`src/rtl/tis_pkg.sv`:
```
// rtl/tis_pkg.sv - shared constants and types for the TIS node row and its program loader
package tis_pkg;

    localparam int NODES     = 12;
    localparam int MAX_INSTR = 15;

    localparam logic [7:0] SYNC_BYTE = 8'hA5;

    typedef logic [15:0] instr_t;

    typedef enum logic [2:0] {
        LD_IDLE,
        LD_LEN,
        LD_WHI,
        LD_WLO,
        LD_CSUM
    } ld_state_t;

    typedef enum logic [1:0] {
        RX_IDLE,
        RX_START,
        RX_DATA,
        RX_STOP
    } rx_state_t;

endpackage

```
`src/rtl/uart_rx.sv`:
```
// rtl/uart_rx.sv - 8N1 UART receiver with 2-flop input synchroniser and start-bit glitch rejection
module uart_rx
    import tis_pkg::*;
#(
    parameter int CLKS_PER_BIT = 434
) (
    input  logic       clk,
    input  logic       rst_n,
    input  logic       rx,
    output logic       rx_valid,
    output logic [7:0] rx_data,
    output logic       frame_err
);

    localparam int CW = (CLKS_PER_BIT > 2) ? $clog2(CLKS_PER_BIT) : 1;
    localparam logic [CW-1:0] BIT_LAST  = CW'(CLKS_PER_BIT - 1);
    localparam logic [CW-1:0] HALF_LAST = CW'(CLKS_PER_BIT / 2 - 1);

    rx_state_t     state;
    logic          rx_meta;
    logic          rx_sync;
    logic [CW-1:0] cnt;
    logic [2:0]    bit_idx;
    logic [7:0]    shreg;

    always_ff @(posedge clk or negedge rst_n) begin
        if (!rst_n) begin
            rx_meta   <= 1'b1;
            rx_sync   <= 1'b1;
            state     <= RX_IDLE;
            cnt       <= '0;
            bit_idx   <= '0;
            shreg     <= '0;
            rx_valid  <= 1'b0;
            rx_data   <= '0;
            frame_err <= 1'b0;
        end else begin
            rx_meta   <= rx;
            rx_sync   <= rx_meta;
            rx_valid  <= 1'b0;
            frame_err <= 1'b0;
            case (state)
                RX_IDLE: begin
                    cnt <= '0;
                    if (!rx_sync) begin
                        state <= RX_START;
                    end
                end
                RX_START: begin
                    // Line must still be low at mid start bit, otherwise it was a glitch.
                    if (cnt == HALF_LAST) begin
                        cnt     <= '0;
                        bit_idx <= '0;
                        state   <= rx_sync ? RX_IDLE : RX_DATA;
                    end else begin
                        cnt <= cnt + 1'b1;
                    end
                end
                RX_DATA: begin
                    if (cnt == BIT_LAST) begin
                        cnt     <= '0;
                        shreg   <= {rx_sync, shreg[7:1]};
                        bit_idx <= bit_idx + 1'b1;
                        if (bit_idx == 3'd7) begin
                            state <= RX_STOP;
                        end
                    end else begin
                        cnt <= cnt + 1'b1;
                    end
                end
                RX_STOP: begin
                    if (cnt == BIT_LAST) begin
                        cnt   <= '0;
                        state <= RX_IDLE;
                        if (rx_sync) begin
                            rx_valid <= 1'b1;
                            rx_data  <= shreg;
                        end else begin
                            frame_err <= 1'b1;
                        end
                    end else begin
                        cnt <= cnt + 1'b1;
                    end
                end
                default: state <= RX_IDLE;
            endcase
        end
    end

endmodule

```
`src/rtl/prog_loader.sv`:
```
// rtl/prog_loader.sv - loads a checksum-verified program image from UART into the instruction and length stores
module prog_loader #(
    parameter int CLK_HZ    = 50_000_000,
    parameter int BAUD      = 115200,
    parameter int NODES     = tis_pkg::NODES,
    parameter int MAX_INSTR = tis_pkg::MAX_INSTR
) (
    input  logic        clk,
    input  logic        rst_n,
    input  logic        uart_rx,
    output logic        mem_we,
    output logic [7:0]  mem_addr,
    output logic [15:0] mem_wdata,
    output logic        len_we,
    output logic [3:0]  len_addr,
    output logic [3:0]  len_wdata,
    output logic        run,
    output logic        loaded,
    output logic        err
);

    import tis_pkg::*;

    localparam int CLKS_PER_BIT = CLK_HZ / BAUD;
    localparam int DEPTH        = NODES * MAX_INSTR;

    localparam logic [3:0] LAST_NODE = 4'(NODES - 1);
    localparam logic [7:0] LAST_ADDR = 8'(DEPTH - 1);

    logic       rx_valid;
    logic [7:0] rx_data;
    logic       frame_err;

    ld_state_t  state;
    logic [3:0] node_idx;
    logic [7:0] word_addr;
    logic [7:0] hi_byte;
    logic [7:0] csum;

    uart_rx #(
        .CLKS_PER_BIT (CLKS_PER_BIT)
    ) u_rx (
        .clk       (clk),
        .rst_n     (rst_n),
        .rx        (uart_rx),
        .rx_valid  (rx_valid),
        .rx_data   (rx_data),
        .frame_err (frame_err)
    );

    always_ff @(posedge clk or negedge rst_n) begin
        if (!rst_n) begin
            state     <= LD_IDLE;
            node_idx  <= '0;
            word_addr <= '0;
            hi_byte   <= '0;
            csum      <= '0;
            mem_we    <= 1'b0;
            mem_addr  <= '0;
            mem_wdata <= '0;
            len_we    <= 1'b0;
            len_addr  <= '0;
            len_wdata <= '0;
            run       <= 1'b0;
            loaded    <= 1'b0;
            err       <= 1'b0;
        end else begin
            mem_we <= 1'b0;
            len_we <= 1'b0;
            loaded <= 1'b0;
            if (frame_err && state != LD_IDLE) begin
                err   <= 1'b1;
                run   <= 1'b0;
                state <= LD_IDLE;
            end else if (rx_valid) begin
                case (state)
                    LD_IDLE: begin
                        if (rx_data == SYNC_BYTE) begin
                            state     <= LD_LEN;
                            err       <= 1'b0;
                            run       <= 1'b0;
                            node_idx  <= '0;
                            word_addr <= '0;
                            csum      <= '0;
                        end
                    end
                    LD_LEN: begin
                        // The offending length is still written; the store is partial after an error anyway.
                        len_we    <= 1'b1;
                        len_addr  <= node_idx;
                        len_wdata <= rx_data[3:0];
                        csum      <= csum ^ rx_data;
                        node_idx  <= node_idx + 1'b1;
                        if (rx_data[7:4] != 4'd0) begin
                            err   <= 1'b1;
                            state <= LD_IDLE;
                        end else if (node_idx == LAST_NODE) begin
                            state <= LD_WHI;
                        end
                    end
                    LD_WHI: begin
                        hi_byte <= rx_data;
                        csum    <= csum ^ rx_data;
                        state   <= LD_WLO;
                    end
                    LD_WLO: begin
                        mem_we    <= 1'b1;
                        mem_addr  <= word_addr;
                        mem_wdata <= instr_t'({hi_byte, rx_data});
                        csum      <= csum ^ rx_data;
                        word_addr <= word_addr + 1'b1;
                        state     <= (word_addr == LAST_ADDR) ? LD_CSUM : LD_WHI;
                    end
                    LD_CSUM: begin
                        if (rx_data == csum) begin
                            run    <= 1'b1;
                            loaded <= 1'b1;
                        end else begin
                            err <= 1'b1;
                        end
                        state <= LD_IDLE;
                    end
                    default: state <= LD_IDLE;
                endcase
            end
        end
    end

endmodule

```
`config.mk`:
```
export PLATFORM = asap7
export DESIGN_NAME = prog_loader
export DESIGN_NICKNAME = d
export VERILOG_FILES = /design/src/rtl/tis_pkg.sv /design/src/rtl/uart_rx.sv /design/src/rtl/prog_loader.sv
export SDC_FILE = /design/constraint.sdc
export NUM_CORES = 1
export LEC_CHECK = 0
export BUFFER_PORTS_ARGS = -buffer_cell BUFx2_ASAP7_75t_R
export CAP_MARGIN = 0
export CORE_ASPECT_RATIO = 0.9
export CORE_MARGIN = 2.5
export CORE_UTILIZATION = 60
export CORNER = WC
export DETAILED_ROUTE_END_ITERATION = 10
export GPL_ROUTABILITY_DRIVEN = 1
export GPL_TIMING_DRIVEN = 0
export PLACE_DENSITY = 0.79
export SLEW_MARGIN = 15
export SYNTH_ARGS = -nofsm -noshare
export SYNTH_HDL_FRONTEND = slang
export SYNTH_SLANG_ARGS = --single-unit
```
`constraint.sdc`:
```
# times in ps, capacitances in fF
create_clock -name clk -period 500 [get_ports clk]
set_input_delay 100 -clock clk [delete_from_list [all_inputs] [get_ports clk]]
set_output_delay 100 -clock clk [all_outputs]
set_load 1 [all_outputs]
```
# ---- After elaboration in Yosys (flattened, before gate mapping)
# Cells that the tools add are included.
dict set report word_totals {
  mem_count 0
  elab_cells 132
  latch_bits 0
  output_inout_bits 37
  inputBits 3
  register_bits 102
  mem_bits_ro 0
  ram_bits 0
}
dict set report classes {
  n_bitwise 2
  div 0
  magnitude_cmp 0
  shifts 0
  mux 51
  n_eq_ne 25
  mul 0
  addsub 4
  n_reduce_logical 27
}
# op n
set op_table {}
lappend op_table {{8-bit one-hot mux with 2 select lines} 2}
lappend op_table {{9-bit one-hot mux with 3 select lines} 1}
lappend op_table {{1-bit 2-to-1 mux} 24}
lappend op_table {{3-bit 2-to-1 mux} 8}
lappend op_table {{9-bit 2-to-1 mux} 2}
lappend op_table {{3-bit AND reduction} 6}
lappend op_table {{8-bit == test (second input constant)} 2}
lappend op_table {{4-bit AND reduction} 4}
lappend op_table {{2-bit 2-to-1 mux} 6}
lappend op_table {{3-bit != test (second input constant)} 4}
lappend op_table {{3-bit one-hot mux with 4 select lines} 1}
lappend op_table {{5-bit AND reduction} 2}
lappend op_table {{2-bit nonzero test} 5}
lappend op_table {{9-bit by 1-bit adder with 9-bit output (second input constant)} 1}
lappend op_table {{9-bit by 8-bit == test with 1-bit output (second input constant)} 1}
lappend op_table {{9-bit == test (second input constant)} 1}
lappend op_table {{8-bit by 1-bit adder with 8-bit output (second input constant)} 1}
lappend op_table {{8-bit == test} 1}
lappend op_table {{8-bit 2-to-1 mux} 1}
lappend op_table {{2-bit by 1-bit != test with 1-bit output (second input constant)} 4}
lappend op_table {{2-bit one-hot mux with 4 select lines} 1}
lappend op_table {{4-bit one-hot mux with 2 select lines} 1}
lappend op_table {{4-bit nonzero test} 2}
lappend op_table {{8-bit XOR} 1}
lappend op_table {{22 further kinds} 27}

# ---- Logic depth before layout (Yosys ltp)
# Gate-level depths: netlist of run 1.
dict set report logic_depth {
  word_depth 6
  ltp_mapped 10
}

# ---- Modules after synthesis
# From an unflattened synthesis of run 1, not the netlist that was laid out.
dict set report unflattened {
  hier_cells 517
  hier_area_um2 75.714
}
# module n_inst area_per_inst_um2 cells_per_inst
set by_module_without_submodules {}
lappend by_module_without_submodules {prog_loader 1 51.234 352}
lappend by_module_without_submodules {uart_rx 1 24.480 165}

# ---- Worst setup path after synthesis of run 1
# OpenSTA, ideal clock, no wires.
dict set report synth_path {
  path_kind {reg-to-reg}
  startpoint {register u_rx.rx_data[3]}
  endpoint {register word_addr[3]}
  t_required_ps 467.5
  setup_ps 32.5
  slack_ps 31.1
  stages_incl_launch_ff 9
  arrival_time_ps 436.4
  cell_sequence {DFFASRHQNx1 INVx1 OR4x1 OA31x2 OR4x1 BUFx6f OAI21x1 OA211x2 BUFx6f}
}
dict set report synth_between {
  elab_chain_cells 3
}
# element line_no
set synth_lines {}
lappend synth_lines {{from (decl)} uart_rx.sv:11} ;# output logic [7:0] rx_data,
lappend synth_lines {{from (signal assigned)} uart_rx.sv:77} ;# rx_data <= shreg;
lappend synth_lines {{8-bit == test} prog_loader.sv:78} ;# if (rx_data == SYNC_BYTE) begin
lappend synth_lines {{2-bit != test (no source line)} -}
lappend synth_lines {{4-bit AND reduction (no source line)} -}
lappend synth_lines {{to (signal assigned)} prog_loader.sv:111} ;# word_addr <= word_addr + 1'b1;
lappend synth_lines {{to (decl)} prog_loader.sv:36} ;# logic [7:0] word_addr;
# Every way passes these cells.
# A chain may end at the register's enable or synchronous reset.

# ---- Final worst setup path of run 1
dict set report layout_path {
  startpoint {register state[1]}
  endpoint {register word_addr[3]}
}
dict set report layout_between {
  elab_chain_cells 4
  elab_cells_between_ends 9
}
# element line_no
set layout_lines {}
lappend layout_lines {{from (decl)} prog_loader.sv:34} ;# ld_state_t state;
lappend layout_lines {{from (signal assigned)} prog_loader.sv:112} ;# state <= (word_addr == LAST_ADDR) ? LD_CSUM : LD_WHI;
lappend layout_lines {{parallel branches: the longest is 4 deep, another holds 4-bit AND reduction} -}
# Parallel ways; which one is timed is not known.

==> impl_metrics.py, run 1 <==
metrics = {
    "job": {
        "maxCapViolCount": 0,
    },
    "logic_synthesis": {
        "synth-async-reset-ratio_pct": 100,
        "synth_cell_type_count": 33,
        "ys_seq_area_share_pct": 52.2,
        "netlist_top_cells_area": "DFFASRHQNx1, OA21x2, NAND2x1",
        "avgSynthCellArea_um2": 0.152,
        "syn_area_um2": 74.0,
        "synth_top_area_cell": "DFFASRHQNx1",
        "synth-seq-cells": 102,
        "synth_commonest_cells": "DFFASRHQNx1, INVx1, NAND2x1, OA21x2, AOI21x1",
        "yosysTopAreaCellShare_pct": 52.2,
        "synth.most_common_cell": "DFFASRHQNx1",
        "synth_cells": 486,
        "synthFlopType": "DFFASRHQNx1",
        "yosysWarningCount": 1,
    },
    "sta": {
        "worstMarginPinSlew_ps": 109,
        "hold_viol_final": 0,
        "worst_slack_ps": 8.69,
        "setup_viol": 0,
        "max_slew_margin_pct": 65.8,
        "finalSetupTns_ps": 0,
        "post-route-period-util_pct": 98.3,
        "clock.fmax_ghz": 2.04,
        "holdWs_ps": 22.2,
        "rsz0062_at_grt": "false",
        "slew_viol_final": 0,
        "clock_skew_ps": 7.58,
        "period_minus_slack_ps": 491,
    },
    "drt": {
        "drtIter0Drc": 109,
        "vias_per_cell": 6.58,
        "vias": 4794,
        "m4WireLength_um": 113,
        "drtAntennaViolNets": 0,
        "drt-m2-wl_um": 498,
        "drc": 0,
        "topRoutingLayerUsed": "M5",
        "totalWireLength_um": 1280,
        "wl_m3_um": 651,
        "wl_per_cell_um": 1.76,
        "firstDrtPassIters": 4,
    },
    "worst_setup_path": {
        "crit_top_cell": "BUFx6f",
        "max_stage_delay_ps": 95,
        "worst_setup_path_start_kind": "register",
        "critPathArrivalTime_ps": 562,
        "required_ps": 570,
        "path_buf_inv": 4,
        "cpMaxStageDelayCell": "DFFASRHQNx1",
        "crit_chain": "BUFx6f -> AND3x4 -> NOR2x2 -> OR2x2 -> BUFx6f -> OR4x1 -> BUFx6f -> OAI21x1 -> OA211x2 -> BUFx6f",
        "crit_path_max_fanout": 8,
        "cp-end-kind": "register",
        "crit_type": "reg -> reg",
        "cpLargestDelayFamily": "simple AND/OR/NAND/NOR gates",
    },
    "floorplanning": {
        "core-area_um2": 120,
        "io_pins": 40,
        "die_y_um": 15.5,
        "die_x_um": 16.7,
        "die-area_um2": 260,
        "initial_core_util_pct": 61.9,
        "rows": 38,
    },
    "clock_tree": {
        "cts_tree": "built",
        "clock_tree.root_cell": "BUFx4",
        "path_clk_slew_ps": 41,
        "htreeDepth": 3,
        "numCtsBuffers": 9,
        "clk_path_buf_depth": 2,
        "clk_latency_ps": 99,
        "cts.sinks": 102,
    },
    "grt": {
        "grt_overflow_total": 0,
        "grt_max_degree": 44,
        "grt_pass1_vias": 4355,
        "grt_usage_pct": 6.04,
        "grt_pass1_wl_um": 2110,
    },
    "worst_hold_path": {
        "hp-class": "in -> reg",
    },
    "cells_and_area": {
        "nets": 651,
        "n_fill_cell": 603,
        "utilization_pct": 72.3,
        "syn2layout_area_growth_pct": 16.9,
        "final_layout_size_suffix_gt1_share_pct": 30.0,
        "num_antenna_cells": 0,
    },
    "power": {
        "powerDensity_nw_per_um2": 2510,
        "peakVddDrop_mv": 1.33,
        "p_leak_nw": 1010,
    },
    "place": {
        "dp.final_hpwl_um": 966,
        "pre_cts_ws_ps": -1.30,
        "place.gp.congestion": 0.544,
        "port_buffers": 39,
    },
    "status": {
        "status": "completed",
    },
}
==> per-stage QoR <==
stage	instances	total power [W]	area, um^2
after floorplan	587	0.000113	78.4
after global placement	702	0.000116	83.5
after detailed placement	704	0.000118	84.2
after CTS	725	0.000218	86.3
after global routing	729	0.000225	86.5
final	729	0.000217	86.5
==> per-layer routing <==
layer,GRT usage [%],vias to the layer above
M1,-,1818
M3,12.2,266
M2,13.9,2672
M5,0.926,0
M4,2.37,38
M7,0,-
M6,0,0
==> cell usage in the layout (no fill, tap or decap), types with 2 or more instances in the layout <==
cell,n
AND5x1,3
OA211x2,2
AND3x1,12
NOR2x1,10
INVx4,2
NAND2x1,52
OAI22x1,7
DFFASRHQNx1,102
TIEHIx1,102
OR5x1,3
XNOR2x2,8
BUFx2,64
INVx1,64
BUFx10,2
NOR2x2,2
AOI21x1,29
BUFx6f,7
BUFx16f,2
AO21x1,12
AND4x1,8
BUFx4,9
OR3x1,27
XOR2x2,5
BUFx3,2
OR4x1,14
NOR3x1,2
OAI21x1,9
OR2x2,11
OA21x2,45
AND2x2,28
==> path summary, 6_finish.rpt <==
kind	startpoint	to	slack, ps	depth (start not counted)
worst max-delay path	state[1]$_DFFE_PN0P_	word_addr[3]$_DFFE_PN0P_	9	10
max in group asynchronous	rst_n	u_rx.shreg[6]$_DFFE_PN0P_	368	3
worst min-delay path	uart_rx	u_rx.rx_meta$_DFF_PN1_	22	2
worst min register to register	u_rx.rx_meta$_DFF_PN1_	u_rx.rx_sync$_DFF_PN1_	67	1
min in group asynchronous	rst_n	len_we$_DFF_PN0_	23	2
worst max register to register	state[1]$_DFFE_PN0P_	word_addr[3]$_DFFE_PN0P_	9	10
==> worst reg2reg max path, stage delays in order (launching register included) <==
cell and delay, ps:
DFFASRHQNx1 95, BUFx6f 35, AND3x4 47, NOR2x2 26
OR2x2 47, BUFx6f 32, OR4x1 63, BUFx6f 35
OAI21x1 18, OA211x2 44, BUFx6f 24
==> kinds of logic after synthesis <==
kind of cell,share of synthesized area (%)
DFF,52.2
AOI/OAI and AO/OA,16.2
buffers and inverters,6.89
and+or+nand+nor,21.8
xor gates and xnor gates,2.82
other,0.0591
==> registers in the layout (all words and copies together), names as in the netlist, 2 cells and up <==
name          cells
len_addr          4
u_rx.rx_data      8
u_rx.cnt          9
node_idx          4
u_rx.shreg        8
csum              8
state             3
mem_wdata        16
hi_byte           8
mem_addr          8
len_wdata         4
word_addr         8
u_rx.state        2
u_rx.bit_idx      3
==> report_power, final <==
part | leakage (nW) | switching, W | internal (W)
registers | 188 | 0.000000177 | 0.000104
logic | 796 | 0.00000815 | 0.00000155
clock network | 28.6 | 0.0000584 | 0.0000444
==> final cells by class <==
| type | instances | area, um^2 | share of cell area, % |
|---|---|---|---|
| Tie cell | 102 | 4.46 | 5.15 |
| Multi-Input combinational cell | 295 | 30.2 | 34.9 |
| Buffer | 23 | 2.22 | 2.56 |
| Clock inverter | 2 | 0.160 | 0.185 |
| Sequential cell | 102 | 38.7 | 44.7 |
| Inverter | 65 | 2.89 | 3.34 |
| Tap cell | 76 | 2.22 | 2.56 |
| Timing Repair Buffer | 50 | 4.18 | 4.83 |
| Clock buffer | 14 | 1.55 | 1.79 |
==> what timing repair did <==
action | 4_1_cts | 5_1_grt
hold buffers | 1 | 1
endpoints found under the setup margin | 3 | 2
cloned | 0 | 0
endpoints found under the hold margin | 1 | 5
gates resized for setup | 0 | 0
setup buffers | 4 | 3
(Power assumes the default switching activity.)
==> run 2: changes to the inputs <==
- PLACE_DENSITY: 0.79 -> unset
- PLACE_DENSITY_LB_ADDON: unset -> 0.25
==> run 2 against run 1 <==
Effect of this change:
- clock power shrank 3%
- critical path type unchanged
- largest cell class unchanged
- sequential power is essentially flat
- largest power group unchanged
- combinational power is essentially flat
==> impl_metrics.py, run 2 (synthesis gave the netlist of run 1 again) <==
metrics = {
    "sta": {
        "hold_viol_final": 0,
        "worstMarginPinSlew_ps": 112,
        "clock.fmax_ghz": 2.04,
        "slew_viol_final": 0,
        "post-route-period-util_pct": 97.9,
        "period_minus_slack_ps": 490,
        "setup_viol": 0,
        "finalSetupTns_ps": 0,
        "max_slew_margin_pct": 64.9,
        "worst_slack_ps": 10.5,
        "clock_skew_ps": 8.24,
    },
    "drt": {
        "vias_per_cell": 6.68,
        "vias": 4867,
        "totalWireLength_um": 1310,
        "firstDrtPassIters": 2,
        "drtIter0Drc": 157,
        "drtAntennaViolNets": 0,
        "wl_per_cell_um": 1.80,
        "drc": 0,
    },
    "worst_setup_path": {
        "timing.critical_path.from": "state[0]$_DFFE_PN0P_",
        "crit_type": "reg -> reg",
        "max_stage_delay_ps": 122,
        "crit_top_cell": "BUFx6f",
        "critPathArrivalTime_ps": 566,
        "reg2reg_from": "state[0]$_DFFE_PN0P_",
        "required_ps": 576,
        "worst_setup_path_start_kind": "register",
        "crit_chain": "BUFx2 -> OR3x1 -> OA31x2 -> OR4x1 -> BUFx6f -> OAI21x1 -> OA211x2 -> BUFx6f",
        "cp-end-kind": "register",
        "crit_path_max_fanout": 10,
        "cpMaxStageDelayCell": "DFFASRHQNx1",
    },
    "cells_and_area": {
        "final_layout_size_suffix_gt1_share_pct": 30.0,
        "num_antenna_cells": 0,
        "n_fill_cell": 636,
        "nets": 652,
        "layout_common_cells": "DFFASRHQNx1, TIEHIx1, INVx1",
        "largest_reg_flops": 16,
        "fin_cells": 729,
        "top_regs": "mem_wdata (16), u_rx.cnt (9)",
        "top_register": "mem_wdata",
        "utilization_pct": 72.3,
        "syn2layout_area_growth_pct": 16.9,
    },
    "clock_tree": {
        "htreeDepth": 3,
        "path_clk_slew_ps": 44,
        "cts.sinks": 102,
        "clock_tree.root_cell": "BUFx4",
        "clk_path_buf_depth": 2,
        "numCtsBuffers": 9,
        "cts_tree": "built",
        "clk_latency_ps": 99,
    },
    "power": {
        "powerDensity_nw_per_um2": 2470,
        "p_leak_nw": 1010,
        "clock_power_share_pct": 46.4,
        "peakVddDrop_mv": 1.33,
        "p_int_w": 0.000142,
        "combPwrFrac_pct": 5.0,
        "p_sw_w": 0.0000704,
        "swShare_pct": 32.9,
        "p_seq_share_pct": 48.6,
        "power_w": 0.000214,
    },
    "grt": {
        "grt_overflow_total": 0,
        "grt_max_degree": 43,
        "grt_pass1_wl_um": 2180,
        "grt_usage_pct": 6.28,
        "grt_pass1_vias": 4514,
    },
    "place": {
        "dp.final_hpwl_um": 984,
        "dpl.cell_count": 704,
        "port_buffers": 39,
        "pre_cts_ws_ps": -6.58,
        "place.gp.congestion": 0.547,
    },
    "floorplanning": {
        "initial_core_util_pct": 61.9,
        "io_pins": 40,
        "core-area_um2": 120,
        "die_y_um": 15.5,
        "die-area_um2": 260,
        "rows": 38,
        "die_x_um": 16.7,
    },
    "worst_hold_path": {
        "hp-class": "in -> reg",
        "min-delay-start": "uart_rx",
    },
    "job": {
        "maxCapViolCount": 0,
    },
    "status": {
        "status": "completed",
    },
}
run 2: cell count changes in the layout (fill, tap and decap cells not counted):
cell / change
BUFx3: +2
BUFx2: -3
INVx6: +1
INVx5: +1
BUFx10: -1
run 2: cell type report:
cell class	instances	area [um^2]	share of cell area [%]
tap	76	2.22	2.56
clock buffer	11	1.20	1.38
buffer	23	2.23	2.58
multi-input combinational	295	30.2	34.9
clock inverter	4	0.379	0.438
inverter	65	2.89	3.34
sequential	102	38.7	44.7
timing repair buffer	51	4.27	4.94
tie	102	4.46	5.16
run 2: routing by layer:
layer	wire (um)	GRT usage [%]
M5	23	1.06
M2	477	14.1
M6	0	0
M3	691	13.1
M4	121	2.20
M7	0	0
run 2: worst max-delay path, delay by kind of cell (launching register included):
| family | cells | cell delay, ps |
|---|---|---|
| simple gates | 2 | 113 |
| flops | 1 | 122 |
| buf+inv | 3 | 123 |
| compound gates | 3 | 108 |
run 2: final timing paths:
kind                                          endpoint  slack [ps]  depth (start not counted)
max                           word_addr[4]$_DFFE_PN0P_          10                          8
min                             u_rx.rx_meta$_DFF_PN1_          22                          2
max reg2reg                   word_addr[4]$_DFFE_PN0P_          10                          8
min reg2reg                     u_rx.rx_sync$_DFF_PN1_          67                          1
max in group asynchronous  u_rx.rx_data[6]$_DFFE_PN0P_         374                          3
min in group asynchronous      len_addr[0]$_DFFE_PN0P_          23                          2
run 2: per-stage QoR:
| step | hold WS [ps] | instance area (um^2) |
|---|---|---|
| finish | 21.9 | 86.5 |
| global route | 13.8 | 86.5 |
| CTS | 19.1 | 86.2 |
| detailed placement | 68.2 | 84.2 |
| global placement | 67.4 | 83.5 |
| floorplan | 57.2 | 78.4 |
run 2: repair_timing:
action / 4_1_cts / 5_1_grt
resized for setup: 0 / 1
hold buffers: 2 / 0
setup endpoints to repair: 4 / 2
endpoints found under the hold margin: 11 / 0
setup buffers: 4 / 4
run 2: power by group through the flow:
stage	Combinational [W]	Sequential [W]	Clock [W]
floorplan	0.00000494	0.000108	0
global placement	0.00000874	0.000108	0
detailed placement	0.0000102	0.000108	0
CTS	0.0000104	0.000104	0.000101
global route	0.0000115	0.000104	0.000107
finish	0.0000106	0.000104	0.0000994
==> run 3: changes to the inputs <==
--- a/config.mk
+++ b/config.mk
@@ -16,5 +16,5 @@
 export GPL_TIMING_DRIVEN = 0
 export PLACE_DENSITY_LB_ADDON = 0.25
-export SLEW_MARGIN = 15
+export SLEW_MARGIN = 20
 export SYNTH_ARGS = -nofsm -noshare
 export SYNTH_HDL_FRONTEND = slang
==> constraint.sdc (replaced) <==
# times in ps, capacitances in fF
create_clock -name clk -period 500 [get_ports clk]
set_input_delay 25 -clock clk [delete_from_list [all_inputs] [get_ports clk]]
set_output_delay 25 -clock clk [all_outputs]
set_load 1 [all_outputs]
==> run 3 against run 2 <==
Effect of this change:
- maximum frequency about the same
- die area unchanged
- via count about the same
- non-clock buffer count up 4
- clock skew down 0.61 ps
==> impl_metrics.py, run 3 (synthesis gave the netlist of run 1 again) <==
metrics = {
    "sta": {
        "setup_viol": 0,
        "clock_skew_ps": 7.63,
        "holdWs_ps": 8.65,
        "slew_viol_final": 0,
        "max_slew_margin_pct": 51.8,
        "hold_viol_final": 0,
        "finalSetupTns_ps": 0,
        "worstMarginPinSlew_ps": 154,
        "rsz0062_at_grt": "false",
        "post-route-period-util_pct": 97.8,
        "period_minus_slack_ps": 489,
        "clock.fmax_ghz": 2.04,
    },
    "worst_setup_path": {
        "critPathArrivalTime_ps": 565,
        "max_stage_delay_ps": 121,
        "worst_setup_path_start_kind": "register",
        "cpMaxStageDelayCell": "DFFASRHQNx1",
        "crit_chain": "BUFx2 -> OR3x1 -> OA31x2 -> OR4x1 -> BUFx6f -> OAI21x1 -> OA211x2 -> BUFx6f",
        "cp-end-kind": "register",
        "required_ps": 576,
        "cpLargestDelayFamily": "buffers and inverters",
        "crit_path_max_fanout": 10,
        "path_buf_inv": 3,
        "crit_type": "reg -> reg",
        "crit_top_cell": "BUFx6f",
    },
    "drt": {
        "wl_per_cell_um": 1.81,
        "drtIter0Drc": 167,
        "drtAntennaViolNets": 0,
        "totalWireLength_um": 1330,
        "vias_per_cell": 6.64,
        "drc": 0,
        "vias": 4870,
        "firstDrtPassIters": 3,
    },
    "floorplanning": {
        "die-area_um2": 260,
        "rows": 38,
        "die_y_um": 15.5,
        "core-area_um2": 120,
        "initial_core_util_pct": 61.9,
        "io_pins": 40,
        "die_x_um": 16.7,
    },
    "cells_and_area": {
        "multi_input_area_um2": 30.2,
        "syn2layout_area_growth_pct": 17.6,
        "register_area_um2": 38.7,
        "fin_cells": 733,
        "nets": 656,
        "largest_reg_flops": 16,
        "top_register": "mem_wdata",
        "n_fill_cell": 626,
        "layout_common_cells": "DFFASRHQNx1, TIEHIx1, BUFx2",
        "final_layout_size_suffix_gt1_share_pct": 30.4,
        "top_regs": "mem_wdata (16), u_rx.cnt (9)",
        "num_antenna_cells": 0,
    },
    "grt": {
        "grt_usage_pct": 6.30,
        "grt_max_degree": 45,
        "grt_overflow_total": 0,
        "use_m4_pct": 2.20,
        "grt_pass1_wl_um": 2180,
        "grt_busiest_layer": "M2",
        "grt_util_m2_pct": 14.1,
        "grt_pass1_vias": 4528,
        "use_m3_pct": 13.0,
    },
    "clock_tree": {
        "path_clk_slew_ps": 44,
        "clk_path_buf_depth": 2,
        "numCtsBuffers": 9,
        "clock_tree.root_cell": "BUFx4",
        "cts.sinks": 102,
        "clk_latency_ps": 99,
        "htreeDepth": 3,
        "cts_tree": "built",
    },
    "status": {
        "status": "completed",
    },
    "place": {
        "place.gp.congestion": 0.547,
        "dpl.cell_count": 704,
        "port_buffers": 39,
        "dp.final_hpwl_um": 987,
    },
    "power": {
        "powerDensity_nw_per_um2": 2500,
        "power_w": 0.000218,
        "p_leak_nw": 1020,
        "peakVddDrop_mv": 1.26,
    },
    "worst_hold_path": {
        "hp-class": "in -> async",
    },
    "job": {
        "maxCapViolCount": 0,
    },
}
run 3: cell count changes in the layout (fill, tap and decap cells not counted):
cell,change
BUFx5,-1
BUFx6f,+1
INVx4,-1
BUFx3,-1
BUFx2,+4
BUFx16f,-1
BUFx8,+1
INVx3,+1
BUFx24,+1
run 3: cell type report:
| type | count | share of cell area, % |
|---|---|---|
| sequential | 102 | 44.4 |
| multi-input combinational | 295 | 34.7 |
| timing repair buffer | 55 | 5.39 |
| tie | 102 | 5.13 |
| inverter | 65 | 3.32 |
| buffer | 23 | 2.56 |
| tap | 76 | 2.55 |
| clock buffer | 11 | 1.49 |
| clock inverter | 4 | 0.419 |
run 3: worst min-delay path, cell delays in order:
cell    delay (ps)
BUFx2           19
BUFx2           24
BUFx6f          21
BUFx2           74
run 3: worst paths after layout:
path	from	endpoint	slack, ps	cells after the start
max in group asynchronous	rst_n	u_rx.rx_data[6]$_DFFE_PN0P_	344	5
worst max-delay path	state[0]$_DFFE_PN0P_	word_addr[4]$_DFFE_PN0P_	11	8
worst min-delay path	rst_n	u_rx.cnt[0]$_DFF_PN0_	9	4
worst min register to register	u_rx.rx_meta$_DFF_PN1_	u_rx.rx_sync$_DFF_PN1_	67	1
worst max register to register	state[0]$_DFFE_PN0P_	word_addr[4]$_DFFE_PN0P_	11	8
min in group clk	uart_rx	u_rx.rx_meta$_DFF_PN1_	24	5
run 3: through the flow:
| step | util, % | instance area, um^2 | setup slack (ps) |
|---|---|---|---|
| after detailed placement | 70.5 | 84.3 | -4.52 |
| after floorplan | - | 78.4 | 31.1 |
| after CTS | 72.5 | 86.8 | 7.47 |
| final | 72.7 | 87.0 | 10.8 |
| after global placement | 69.8 | 83.5 | -3.07 |
| after global routing | 72.7 | 87.0 | 1.27 |
run 3: report_power, final:
part           switching (W)  internal, W
sequential       0.000000170     0.000104
clock              0.0000616    0.0000409
combinational     0.00000843   0.00000225
total              0.0000702     0.000147
run 3: per-layer routing:
layer	wire length [um]	part of all wire, %	up-vias
M1	-	-	1827
M3	687	52	272
M6	0	0	0
M4	125	9.4	39
M5	26	2.0	0
M7	0	0	-
M2	487	37	2732
run 3: timing repair:
action	in CTS	in global routing
resized for setup	0	1
hold buffers	7	0
hold endpoints to repair	103	0
gates cloned	0	0
endpoints found under the setup margin	3	2
setup buffers	4	3
pin swaps	0	0
